### config.mk
export PLATFORM = ihp-sg13g2
export DESIGN_NAME = fetch_sequencer
export DESIGN_NICKNAME = d
export VERILOG_FILES = /design/src/rtl/fetch_pkg.sv /design/src/rtl/fetch_fifo.sv /design/src/rtl/fetch_sequencer.sv
export SDC_FILE = /design/constraint.sdc
export NUM_CORES = 1
export LEC_CHECK = 0
export ABC_AREA = 1
export ABC_CLOCK_PERIOD_IN_PS = 3400
export BUFFER_PORTS_ARGS = -buffer_cell sg13g2_buf_2
export CAP_MARGIN = 20
export CELL_PAD_IN_SITES_DETAIL_PLACEMENT = 0
export CELL_PAD_IN_SITES_GLOBAL_PLACEMENT = 2
export CORE_MARGIN = 25
export CORE_UTILIZATION = 35
export CTS_CLUSTER_SIZE = 6
export DETAILED_ROUTE_END_ITERATION = 6
export HOLD_SLACK_MARGIN = 0.12
export PLACE_DENSITY_LB_ADDON = 0.08
export SYNTH_ARGS = -nofsm -noshare
export SYNTH_HDL_FRONTEND = slang
export SYNTH_HIERARCHICAL = 1
export SYNTH_SLANG_ARGS = --single-unit
### constraint.sdc
create_clock -name clk -period 3.4 [get_ports clk]
set_input_delay 0.68 -clock clk [delete_from_list [all_inputs] [get_ports clk]]
set_output_delay 0.68 -clock clk [all_outputs]
set_load 0.05 [all_outputs]
### src/rtl/fetch_pkg.sv
// Shared types for the instruction-fetch front end: FSM state, queue entry, address helpers.
package fetch_pkg;

  localparam logic [31:0] WORD_BYTES = 32'd4;

  typedef enum logic {
    FETCH = 1'b0,
    FAULT = 1'b1
  } fetch_state_e;

  typedef struct packed {
    logic [31:0] pc;
    logic [31:0] instr;
  } fetch_entry_t;

  // Word-aligned and inside the instruction memory.
  function automatic logic addr_ok(input logic [31:0] addr, input logic [31:0] words);
    return (addr[1:0] == 2'b00) && ({2'b00, addr[31:2]} < words);
  endfunction

endpackage

### src/rtl/fetch_fifo.sv
// Small fetch queue of {pc, instr} entries; wrap-bit pointers, registered head, synchronous flush.
module fetch_fifo
  import fetch_pkg::*;
#(
  parameter int DEPTH = 2
) (
  input  logic         clk,
  input  logic         rst_n,
  input  logic         push,
  input  fetch_entry_t din,
  input  logic         pop,
  input  logic         flush,
  output fetch_entry_t dout,
  output logic         full,
  output logic         empty
);

  localparam int AW = $clog2(DEPTH);

  fetch_entry_t   mem [DEPTH];
  logic [AW:0]    wptr, rptr;
  logic           do_push, do_pop;

  assign empty   = (wptr == rptr);
  assign full    = (wptr[AW] != rptr[AW]) && (wptr[AW-1:0] == rptr[AW-1:0]);
  assign do_pop  = pop && !empty;
  // At full, a same-cycle pop frees the slot being overwritten.
  assign do_push = push && (!full || do_pop);
  assign dout    = mem[rptr[AW-1:0]];

  always_ff @(posedge clk or negedge rst_n) begin
    if (!rst_n) begin
      wptr <= '0;
      rptr <= '0;
      for (int i = 0; i < DEPTH; i++) mem[i] <= '0;
    end else if (flush) begin
      wptr <= '0;
      rptr <= '0;
    end else begin
      if (do_push) begin
        mem[wptr[AW-1:0]] <= din;
        wptr              <= wptr + 1'b1;
      end
      if (do_pop) rptr <= rptr + 1'b1;
    end
  end

endmodule

### src/rtl/fetch_sequencer.sv
// Instruction-fetch controller: owns the pc, captures combinational imem data into a queue,
// hands {pc, instr} to decode, and handles redirects and bad-address faults.
module fetch_sequencer
  import fetch_pkg::*;
#(
  parameter logic [31:0] RESET_PC = 32'h0000_0000,
  parameter int          MEM_SIZE = 256,
  parameter int          QDEPTH   = 2
) (
  input  logic        clk,
  input  logic        rst_n,
  output logic [31:0] imem_addr,
  input  logic [31:0] imem_instr,
  input  logic        redirect_valid,
  input  logic [31:0] redirect_pc,
  output logic        out_valid,
  input  logic        out_ready,
  output logic [31:0] out_pc,
  output logic [31:0] out_instr,
  output logic        fault,
  output logic [31:0] fault_pc
);

  localparam logic [31:0] MEM_WORDS = 32'(MEM_SIZE);

  fetch_state_e state, state_nxt;
  logic [31:0]  pc, pc_nxt;
  logic         legal, push, pop, full, empty;
  fetch_entry_t head, wr_entry;

  assign legal     = addr_ok(pc, MEM_WORDS);
  assign imem_addr = pc;
  assign pop       = out_valid && out_ready;
  assign wr_entry  = '{pc: pc, instr: imem_instr};

  always_ff @(posedge clk or negedge rst_n) begin
    if (!rst_n) begin
      state <= FETCH;
      pc    <= RESET_PC;
    end else begin
      state <= state_nxt;
      pc    <= pc_nxt;
    end
  end

  // Redirect wins over push/fault; a same-cycle pop is still honoured before the flush.
  always_comb begin
    state_nxt = state;
    pc_nxt    = pc;
    push      = 1'b0;
    if (redirect_valid) begin
      state_nxt = FETCH;
      pc_nxt    = redirect_pc;
    end else if (state == FETCH) begin
      if (!legal) begin
        state_nxt = FAULT;
      end else if (!full || pop) begin
        push   = 1'b1;
        pc_nxt = pc + WORD_BYTES;
      end
    end
  end

  fetch_fifo #(.DEPTH(QDEPTH)) u_fifo (
    .clk   (clk),
    .rst_n (rst_n),
    .push  (push),
    .din   (wr_entry),
    .pop   (pop),
    .flush (redirect_valid),
    .dout  (head),
    .full  (full),
    .empty (empty)
  );

  assign out_valid = !empty;
  assign out_pc    = head.pc;
  assign out_instr = head.instr;
  assign fault     = (state == FAULT);
  assign fault_pc  = fault ? pc : 32'h0;

endmodule
# After elaboration in Yosys (flattened, before gate mapping)
# Index checks and enable logic that the tools add are counted.
# word_totals
regBits,165
output_inout_bits,130
wordCells,61
# op_classes
order_cmp,4
bitwise_logic,3
n_addsub,3
n_eq_ne,4
n_reduce_logical,17
mux,22
# op_table
cell,count
2-to-1 mux 64 bit,4
2-to-1 mux 32 bit,5
bitwise mux 128 bit,1
demux 64 bit (select 1 bit),1
"adder 32 x 3 -> 32 bit, second input constant",1
"< comparator 30 x 9 -> 1 bit, second input constant",1
2-to-1 mux 2 bit,4
nonzero test 2 bit,4
2-to-1 mux 1 bit,7
logical AND 1 bit,6
"adder 2 x 1 -> 2 bit, second input constant",2
">= comparator 2 bit, second input constant",2
NOT 1 -> 2 bit,2
AND reduction 3 bit,1
== test 2 bit,1
zero test 1 bit,2
zero test 2 bit,1
logical OR 1 bit,2
"< comparator 2 x 1 -> 1 bit, second input constant",1
"inequality test 2 bit, second input constant",1
AND reduction 2 bit,1
== test 1 bit,1
inequality test 1 bit,1
NOT 1 bit,1

# Depth between registers and ports, before layout
# Gate-level depths: netlist of the first run.
# logic_depth
depth_word,11
depth_mapped,16

# By module
# Netlist of the first run, hierarchy kept.
# modules_own_cells
module,area_per_inst_um2,cells_each,instances,seq_area_each_um2
fetch_fifo,11819.0,676,1,6466.5
fetch_sequencer,3496.3,274,1,1616.6

# Least setup slack after synthesis of the first run
# OpenSTA, ideal clock, no wires.
# synth_path
path_type,input to register
startpoint,in out_ready
endpoint,reg u_fifo/mem[34] (netlist bit)
path_stages,10
t_arrival_ns,1.696
path_buffers,3
setup_slack_ns,1.583
path_cell_list,nor2b_1 > nor2b_1 > inv_1 > nand3_1 > nor2_2 > buf_1 > buf_1 > buf_1 > nand4_1 > nand2_1
# synth_via
elab_chain_cells,8
word_cells_on_any_way,10
# synth_rtl
item,line_no,source
"start, declared",fetch_sequencer.sv:17,"input logic out_ready,"
logical AND 1 bit,fetch_sequencer.sv:33,assign pop = out_valid && out_ready;
logical OR 1 bit,fetch_sequencer.sv:57,end else if (!full || pop) begin
2-to-1 mux 1 bit,fetch_sequencer.sv:57,
2-to-1 mux 1 bit,fetch_sequencer.sv:55,if (!legal) begin
2-to-1 mux 1 bit,fetch_sequencer.sv:54,end else if (state == FETCH) begin
2-to-1 mux 1 bit,fetch_sequencer.sv:51,if (redirect_valid) begin
net push,fetch_sequencer.sv:28,"logic legal, push, pop, full, empty;"
logical AND 1 bit,fetch_fifo.sv:28,assign do_push = push && (!full || do_pop);
AND reduction 2 bit (no source line),-,
"end signal, assigned by index",fetch_fifo.sv:41,mem[wptr[AW-1:0]] <= din;
"end, declared",fetch_fifo.sv:20,fetch_entry_t mem [DEPTH];
# The timed path passes the listed nets, and every way through them passes these cells.
# A chain may end at the register's enable or synchronous reset.

# Worst setup path in the final report of the first run
# layout_path
startpoint,reg u_fifo.rptr[0]
endpoint,out out_pc[13]
# layout_via
elab_chain_cells,4
# layout_rtl
item,line_no,source
"start, declared",fetch_fifo.sv:21,"logic [AW:0] wptr, rptr;"
"start signal, assigned",fetch_fifo.sv:44,if (do_pop) rptr <= rptr + 1'b1;
NOT 1 -> 2 bit (implied by the code),fetch_fifo.sv:29,assign dout = mem[rptr[AW-1:0]];
2-to-1 mux 64 bit (implied by the code) (3 in a row),fetch_fifo.sv:29,
"end, declared",fetch_sequencer.sv:18,"output logic [31:0] out_pc,"
# No other way between the ends. The select of a mux whose other input is x is not followed.

==> flow_metrics.py, run 1 <==
metrics = {
    "status": {
        "status": "finished, violations left",
        "violations": "fanout limit",
    },
    "sta": {
        "post-route-period-util_pct": 74.73,
        "worst_pin_slew_ns": 0.4142,
        "drv_slew": 0,
        "rsz0062_at_grt": "false",
        "hold_viol_final": 0,
        "max_freq_mhz": 393.6,
        "drv_fanout": 1,
        "fin_crit_ns": 2.541,
        "setup_tns_ns": 0,
        "skew_ns": 0.005875,
        "fin_ws_ns": 0.8592,
        "relSlewSlack_pct": 83.48,
        "setup_viol": 0,
    },
    "route": {
        "drc": 0,
        "final_antenna_net_count": 0,
        "vias": 7249,
        "drt_first_pass_iters": 4,
        "drt_iter0_markers": 288,
        "drt-wirelength-per-cell_um": 30.40,
        "drt_wl_total_um": 38160,
        "via_per_inst": 5.776,
    },
    "synthesis": {
        "avgSynthCellArea_um2": 16.12,
        "synth.yosys.seq_area_share_pct": 52.78,
        "yosysUniqueCellTypes": 23,
        "synth_area_um2": 15320,
        "yosys_register_bits": 165,
        "ys_warn_count": 4,
        "synth_cells": 950,
        "synth_nets": 1018,
    },
    "place": {
        "place_hpwl_um": 30160,
        "gp_congestion": 0.5289,
        "port_buffers": 197,
        "pre_cts_ws_ns": 0.8168,
    },
    "power_and_ir_drop": {
        "power.share.sequential_pct": 53.4,
        "power_frac_comb_pct": 6.2,
        "p_per_area_nw_per_um2": 270.2,
        "switching_share_pct": 18.21,
        "netSwitchingPower_w": 0.0009258,
        "power.leakage_nw": 1572,
        "power_frac_clock_pct": 40.4,
        "p_int_w": 0.004156,
        "ir_drop_mv": 5.782,
    },
    "floorplanning": {
        "die_w_um": 259.2,
        "core_area_um2": 42520,
        "die_area_um2": 67180,
        "rows": 54,
        "start_util_pct": 36.02,
        "die_h_um": 259.2,
        "ioPinCount": 198,
        "tap_cells": 0,
    },
    "critical_path": {
        "cp_max_fo": 8,
        "slowest_delay_ns": 0.29,
        "rrSetupSlack_ns": 1.13,
        "path_class": "reg -> out",
        "cp_slowest_cell": "dfrbpq_1",
        "path_common_cell": "buf_1",
        "cp-end-kind": "output port",
        "crit_required_ns": 2.72,
        "path_cells": "buf_1 -> buf_1 -> buf_1 -> mux2_1 -> buf_2",
        "arrival_ns": 1.86,
        "worst_setup_path_start_kind": "register",
    },
    "final_layout": {
        "antenna-diode-count": 0,
        "final_layout_size_suffix_gt1_share_pct": 20.24,
        "finalNetCount": 1320,
        "nFillCells": 2649,
        "utilization_pct": 44.24,
        "area_growth_pct": 22.83,
    },
    "clock_tree": {
        "numCtsBuffers": 49,
        "clk_pin_slew_ns": 0.03,
        "clk_latency_ns": 0.37,
        "root_buffer": "buf_8",
        "cts_resized": 0,
        "hold_buffers": 0,
        "cts_tree": "built",
        "cts_sinks": 165,
        "cts_buffer_depth": 3,
        "postCtsSetupRepairBufs": 0,
        "h-tree-depth": 5,
    },
    "grt": {
        "grt_pass1_wl_um": 57700,
        "grt_max_degree": 17,
        "track_usage_pct": 7.609,
        "grt_overflow": 0,
        "grt_pass1_vias": 7959,
        "antenna_found_initial": 0,
    },
    "hold_path": {
        "hold_class": "reg -> reg",
    },
    "run": {
        "drv_cap": 0,
    },
}
power by group through the flow:
stage / Combinational [W] / Sequential [W] / Clock, W
2_1_floorplan: 0.000121 / 0.00278 / 0
3_3_place_gp: 0.000321 / 0.00274 / 0
3_5_place_dp: 0.000320 / 0.00274 / 0
4_1_cts: 0.000320 / 0.00271 / 0.00208
5_1_grt: 0.000345 / 0.00272 / 0.00218
6_report: 0.000316 / 0.00271 / 0.00205
metal layers:
metal | vias to the layer above | GRT usage [%] | routed length [um]
Metal4 | 0 | 0 | 182
Metal1 | 3903 | - | -
Metal2 | 3306 | 17.65 | 19580
Metal3 | 40 | 13.20 | 18400
Metal5 | - | 0 | 0
worst max-delay path, delay by kind of cell (launching register included):
kind,cells,cell delay (ns)
multiplexers,1,0.23
flip-flops,1,0.29
buffers and inverters,4,0.96
through the flow:
stage	cells	hold slack [ns]	area, um^2	power [W]
2_1_floorplan	950	0.2644	15320	0.002899
3_3_place_gp	1201	0.2748	17280	0.003058
3_5_place_dp	1201	0.2780	17280	0.003057
4_1_cts	1255	0.2862	18810	0.005118
5_1_grt	1255	0.2960	18810	0.005240
6_report	1255	0.2830	18810	0.005083
cell type report:
class	count	area, um^2	share of cell area (%)
Clock inverter	5	27.22	0.1447
Inverter	65	353.8	1.881
Multi-Input combinational cell	642	6095	32.40
Sequential cell	165	8083	42.97
Clock buffer	49	1504	7.996
Timing Repair Buffer	329	2749	14.61
cells by family after synthesis:
kind of cell	synth area share, %
compound gates	2.073
xor+xnor	0.8530
buf+inv	7.428
flops	52.78
mux	8.056
simple gates	28.81
synth_stat cells:
library cell,count,area (um^2)
nand3b_1,1,12.70
nand4_1,130,1415
and2_1,1,9.072
nor2_2,2,21.77
nand2b_1,3,27.22
o21ai_1,28,254.0
buf_1,45,326.6
xnor2_1,5,72.58
a21oi_1,7,63.50
dfrbpq_1,165,8083
nor3_2,2,32.66
nand3_1,15,136.1
buf_8,9,212.3
mux2_1,68,1234
inv_1,65,353.8
buf_2,19,172.4
nand2_1,337,2446
nor2_1,25,181.4
xor2_1,4,58.06
buf_4,5,72.58
nor3_1,3,27.22
nor2b_1,9,81.65
nand2_2,2,21.77
flip-flops by register name, indices dropped and copies added (netlist names):
signal,cells
imem_addr,32
u_fifo/rptr,2
fault,1
u_fifo/wptr,2
u_fifo/mem,128
worst paths after layout:
path,start,depth (start not counted),end
setup / recovery,u_fifo/rptr[0]$_DFFE_PN0P_,5,out_pc[13]
hold / removal,u_fifo/mem[56]$_DFFE_PN0P_,2,u_fifo/mem[56]$_DFFE_PN0P_
setup reg to reg,u_fifo/rptr[0]$_DFFE_PN0P_,15,u_fifo/mem[19]$_DFFE_PN0P_
hold reg to reg,u_fifo/mem[56]$_DFFE_PN0P_,2,u_fifo/mem[56]$_DFFE_PN0P_
max in group asynchronous,rst_n,4,imem_addr[20]$_DFFE_PN0P_
min in group asynchronous,rst_n,1,imem_addr[4]$_DFFE_PN0P_
cells in the final DEF, fill, tap and decap left out, types with 25 or more instances in the layout:
master	count
nand2_1	337
buf_2	199
dfrbpq_1	165
nand4_1	130
buf_1	130
inv_1	70
mux2_1	68
buf_8	33
o21ai_1	28
nor2_1	25
Power figures use the tool's default switching activity.
==> run 2: changes to the inputs <==
ABC_CLOCK_PERIOD_IN_PS = 2100   (was 3400)
CORE_UTILIZATION = 32   (was 35)
clock period = 2.1 ns   (was 3.4 ns; I/O delays follow)
==> run 2 against run 1 <==
Count of clock-buffer cells in the layout unchanged; sequential cell count unchanged; the flow still finishes with violations (fanout limit); utilization down 3.5 points; worst setup slack worse by 0.70 ns.
==> flow_metrics.py, run 2 (synthesis results as in run 1) <==
metrics = {
    "final_layout": {
        "multi_input_area_um2": 6095,
        "nFillCells": 3052,
        "largest_reg_flops": 128,
        "final_common_cell": "nand2_1",
        "seq_area_um2": 8083,
        "final_layout_size_suffix_gt1_share_pct": 20.93,
        "antenna-diode-count": 0,
        "area_growth_pct": 24.75,
        "layout_common_cells": "nand2_1 (337), buf_2 (210), dfrbpq_1 (165)",
        "final_area_um2": 19110,
        "finalNetCount": 1350,
        "regMostFlops": "u_fifo/mem",
    },
    "grt": {
        "grt_pass1_wl_um": 59160,
        "track_usage_pct": 7.241,
        "antenna_found_initial": 0,
        "grt_overflow": 0,
        "grt_max_degree": 17,
        "grt_pass1_vias": 8062,
    },
    "route": {
        "drt_iter0_markers": 267,
        "drt_first_pass_iters": 4,
        "via_per_inst": 5.696,
        "vias": 7319,
        "drt_wl_total_um": 39790,
        "drc": 0,
        "final_antenna_net_count": 0,
        "drt-wirelength-per-cell_um": 30.97,
    },
    "clock_tree": {
        "cts_sinks": 165,
        "hold_buffers": 0,
        "clk_pin_slew_ns": 0.03,
        "root_buffer": "buf_8",
        "cts_tree": "built",
        "h-tree-depth": 5,
        "postCtsSetupRepairBufs": 0,
        "numCtsBuffers": 49,
        "cts_buffer_depth": 3,
        "clk_latency_ns": 0.37,
    },
    "critical_path": {
        "rrSetupSlack_ns": 0.26,
        "arrival_ns": 1.52,
        "crit_required_ns": 1.68,
        "cp_max_fo": 8,
        "worst_setup_path_start_kind": "register",
        "cp-end-kind": "output port",
        "path_class": "reg -> out",
    },
    "sta": {
        "skew_ns": 0.006319,
        "setup_viol": 0,
        "drv_slew": 0,
        "hold_viol_final": 0,
        "rsz0062_at_grt": "false",
        "post-route-period-util_pct": 92.29,
        "fin_crit_ns": 1.938,
        "drv_fanout": 1,
        "max_freq_mhz": 516.0,
        "relSlewSlack_pct": 87.82,
        "worst_pin_slew_ns": 0.3053,
        "setup_tns_ns": 0,
    },
    "power_and_ir_drop": {
        "power_frac_comb_pct": 6.7,
        "ir_drop_mv": 11.82,
        "power_frac_clock_pct": 40.3,
        "p_per_area_nw_per_um2": 431.1,
        "switching_share_pct": 18.14,
        "p_int_w": 0.006741,
        "power.leakage_nw": 1820,
        "power.share.sequential_pct": 53.0,
        "netSwitchingPower_w": 0.001494,
    },
    "hold_path": {
        "hold_class": "in -> reg",
    },
    "place": {
        "gp_congestion": 0.5305,
        "place_hpwl_um": 31830,
        "postPlaceCellArea_um2": 17560,
        "port_buffers": 197,
    },
    "status": {
        "violations": "fanout limit",
        "status": "finished, violations left",
    },
    "floorplanning": {
        "die_h_um": 268.8,
        "die_area_um2": 72240,
        "core_area_um2": 46950,
        "ioPinCount": 198,
        "start_util_pct": 32.62,
        "die_w_um": 268.8,
        "tap_cells": 0,
        "rows": 57,
    },
    "run": {
        "drv_cap": 0,
    },
}
-- run 2: per-stage QoR --
| stage | instances | setup WS (ns) | util (%) | total power, W | hold WS [ns] |
|---|---|---|---|---|---|
| after floorplan | 950 | 0.4943 | - | 0.004694 | 0.2644 |
| after global placement | 1231 | 0.2551 | 37.41 | 0.004965 | 0.2748 |
| after detailed placement | 1231 | 0.2108 | 37.41 | 0.004964 | 0.2778 |
| after CTS | 1285 | 0.02498 | 40.68 | 0.008302 | 0.1814 |
| after global routing | 1285 | 0.004714 | 40.69 | 0.008494 | 0.1775 |
| final | 1285 | 0.1619 | 40.69 | 0.008237 | 0.2132 |
-- run 2: worst paths after layout --
kind | end | from | cells after the start
max | out_instr[6] | u_fifo/rptr[0]$_DFFE_PN0P_ | 6
min reg2reg | u_fifo/mem[81]$_DFFE_PN0P_ | u_fifo/mem[81]$_DFFE_PN0P_ | 2
min | imem_addr[11]$_DFFE_PN0P_ | redirect_pc[11] | 3
max reg2reg | u_fifo/mem[51]$_DFFE_PN0P_ | imem_addr[17]$_DFFE_PN0P_ | 12
min in group asynchronous | imem_addr[3]$_DFFE_PN0P_ | rst_n | 1
max in group asynchronous | u_fifo/mem[29]$_DFFE_PN0P_ | rst_n | 4
-- run 2: power by group through the flow --
stage               Combinational, W  Sequential, W  Clock (W)
global route                0.000598        0.00438    0.00352
finish                      0.000549        0.00437    0.00332
detailed placement          0.000558        0.00441          0
global placement            0.000561        0.00440          0
floorplan                   0.000196        0.00450          0
CTS                         0.000560        0.00437    0.00337
-- run 2: layer usage --
layer / routed length, um / vias up / part of all wire (%) / global-route usage [%]
Metal1: - / 3965 / - / -
Metal2: 21180 / 3334 / 53 / 17.37
Metal3: 18380 / 20 / 46 / 12.10
Metal4: 240 / 0 / 0.60 / 0
Metal5: 0 / - / 0 / 0
-- run 2: area by class of cell --
class | count | area share [%]
repair buffers | 359 | 15.93
flip-flops and latches | 165 | 42.31
clock buffers | 49 | 7.873
clock inverters | 5 | 0.1425
inverters | 65 | 1.852
multi-input cells | 642 | 31.90
-- run 2: what timing repair did --
action                                  4_1_cts  5_1_grt
endpoints found under the setup margin       16       48
gates resized for setup                       3        3
endpoints found under the hold margin         0        0
-- run 2: worst max-delay path: stages (launching register included) --
cell	delay [ns]
dfrbpq_1	0.19
buf_2	0.14
buf_1	0.14
buf_2	0.17
buf_2	0.18
mux2_1	0.18
buf_2	0.14
==> run 3: changes to the inputs <==
CORE_ASPECT_RATIO = 2   (was not set)
GPL_ROUTABILITY_DRIVEN = 0   (was not set)
==> run 3 against run 2 <==
The flow still finishes with violations (fanout limit); routed wire length rose by 1.7%; final cell count grew 0.31%; utilization increased by 1.4 points; non-clock buffer count rose by 4; worst hold slack improved by 0.069 ns; fmax decreased by 0.43%; register-to-register slack got worse by 0.03 ns; die area up 1.8%; count of clock-buffer cells in the layout unchanged; global-route usage is 0.15 points higher.
==> flow_metrics.py, run 3 (synthesis results as in run 1) <==
metrics = {
    "clock_tree": {
        "numCtsBuffers": 49,
        "clk_latency_ns": 0.29,
        "cts_sinks": 165,
        "cts_buffer_depth": 3,
        "cts_tree": "built",
        "h-tree-depth": 5,
        "root_buffer": "buf_16",
        "postCtsSetupRepairBufs": 0,
        "clk_pin_slew_ns": 0.02,
    },
    "critical_path": {
        "rrSetupSlack_ns": 0.23,
        "path_class": "reg -> out",
        "cp-end-kind": "output port",
        "cp_max_fo": 8,
        "crit_required_ns": 1.68,
        "r2r-start": "u_fifo/rptr[0]$_DFFE_PN0P_",
        "reg2reg_to": "u_fifo/mem[8]$_DFFE_PN0P_",
        "worst_setup_path_start_kind": "register",
        "reg2reg_depth": 12,
        "arrival_ns": 1.53,
    },
    "final_layout": {
        "seq_area_um2": 8083,
        "nFillCells": 3015,
        "multi_input_area_um2": 6095,
        "finalNetCount": 1354,
        "area_growth_pct": 29.81,
        "layout_common_cells": "nand2_1 (337), buf_2 (217), dfrbpq_1 (165)",
        "largest_reg_flops": 128,
        "final_common_cell": "nand2_1",
        "regMostFlops": "u_fifo/mem",
        "utilization_pct": 42.14,
        "final_layout_size_suffix_gt1_share_pct": 21.57,
        "antenna-diode-count": 0,
    },
    "floorplanning": {
        "ioPinCount": 198,
        "rows": 81,
        "start_util_pct": 32.46,
        "core_area_um2": 47180,
        "die_area_um2": 73570,
        "tap_cells": 0,
        "die_h_um": 359.4,
        "die_w_um": 204.7,
    },
    "sta": {
        "drv_fanout": 1,
        "drv_slew": 0,
        "fin_crit_ns": 1.946,
        "max_freq_mhz": 513.8,
        "rsz0062_at_grt": "false",
        "post-route-period-util_pct": 92.69,
        "setup_tns_ns": 0,
        "hold_viol_final": 0,
        "relSlewSlack_pct": 88.49,
        "skew_ns": 0.006142,
        "worst_pin_slew_ns": 0.2886,
        "setup_viol": 0,
    },
    "power_and_ir_drop": {
        "fin_total_pwr_w": 0.009553,
        "power_frac_clock_pct": 48.5,
        "p_per_area_nw_per_um2": 480.5,
        "netSwitchingPower_w": 0.001694,
        "power.leakage_nw": 1807,
        "power_frac_comb_pct": 5.6,
        "switching_share_pct": 17.73,
        "p_int_w": 0.007858,
        "ir_drop_mv": 11.79,
        "power.share.sequential_pct": 45.9,
    },
    "route": {
        "drt_wl_total_um": 40450,
        "vias": 7334,
        "drt_iter0_markers": 300,
        "wl_metal2_um": 21320,
        "route.metal3.wl_um": 18780,
        "metal4_length_um": 332,
        "via_per_inst": 5.690,
        "drt-wirelength-per-cell_um": 31.38,
        "drt_first_pass_iters": 4,
        "drc": 0,
        "final_antenna_net_count": 0,
    },
    "hold_path": {
        "hp-start": "u_fifo/mem[94]$_DFFE_PN0P_",
        "hold_depth": 2,
        "hold_class": "reg -> reg",
        "hold-path-endpoint": "u_fifo/mem[94]$_DFFE_PN0P_",
    },
    "grt": {
        "track_usage_pct": 7.391,
        "grt_overflow": 0,
        "grt_pass1_vias": 7939,
        "grt_pass1_wl_um": 59760,
        "grt_max_degree": 17,
        "antenna_found_initial": 0,
    },
    "status": {
        "status": "finished, violations left",
        "violations": "fanout limit",
    },
    "place": {
        "place_hpwl_um": 32130,
        "port_buffers": 197,
    },
    "run": {
        "drv_cap": 0,
    },
}
[run 3: worst max-delay path, cell delays in order (launching register included)]
cell and delay (ns):
dfrbpq_1 0.28, buf_1 0.27, buf_1 0.30, mux2_1 0.24, buf_2 0.15
[run 3: worst max path at each step]
stage / slack, ns / from / end
3_3_place_gp: 0.26 / u_fifo/rptr[0]$_DFFE_PN0P_ / u_fifo/mem[8]$_DFFE_PN0P_
3_5_place_dp: 0.20 / u_fifo/rptr[0]$_DFFE_PN0P_ / u_fifo/mem[8]$_DFFE_PN0P_
6_report: 0.15 / u_fifo/rptr[0]$_DFFE_PN0P_ / out_pc[1]
5_1_grt: 0.009 / u_fifo/rptr[0]$_DFFE_PN0P_ / u_fifo/mem[8]$_DFFE_PN0P_
2_1_floorplan: 0.49 / fault$_DFF_PN0_ / u_fifo/mem[34]$_DFFE_PN0P_
4_1_cts: 0.08 / u_fifo/rptr[0]$_DFFE_PN0P_ / out_instr[29]
[run 3: final cells by class]
class,instances,share of cell area [%]
Sequential cell,165,40.66
Multi-Input combinational cell,642,30.66
Timing Repair Buffer,363,15.59
Clock buffer,49,11.18
Inverter,65,1.780
Clock inverter,5,0.1369
[run 3: layer usage]
| metal | share of wire (%) | track usage (%) | vias to the layer above |
|---|---|---|---|
| Metal1 | - | - | 3982 |
| Metal2 | 53 | 17.95 | 3294 |
| Metal3 | 46 | 12.20 | 52 |
| Metal4 | 0.82 | 0 | 6 |
| Metal5 | 0.037 | 0 | - |
[run 3: timing repair]
item | in CTS | in global routing
hold endpoints to repair | 0 | 0
hold buffers | 0 | 0
resized for setup | 1 | 1
endpoints found under the setup margin | 4 | 2
[run 3: power by group through the flow]
stage	sequential [W]	clock, W	combinational (W)
2_1_floorplan	0.00450	0	0.000196
3_3_place_gp	0.00442	0	0.000544
3_5_place_dp	0.00442	0	0.000542
4_1_cts	0.00439	0.00468	0.000544
5_1_grt	0.00439	0.00483	0.000579
6_report	0.00438	0.00464	0.000532
[run 3: through the flow]
| stage | hold WS (ns) | std cells | area, um^2 | worst slack (ns) |
|---|---|---|---|---|
| global route | 0.2572 | 1289 | 19880 | 0.008828 |
| detailed placement | 0.2777 | 1235 | 17620 | 0.1969 |
| CTS | 0.2552 | 1289 | 19870 | 0.08101 |
| floorplan | 0.2644 | 950 | 15320 | 0.4943 |
| global placement | 0.2753 | 1235 | 17620 | 0.2588 |
| finish | 0.2819 | 1289 | 19880 | 0.1536 |
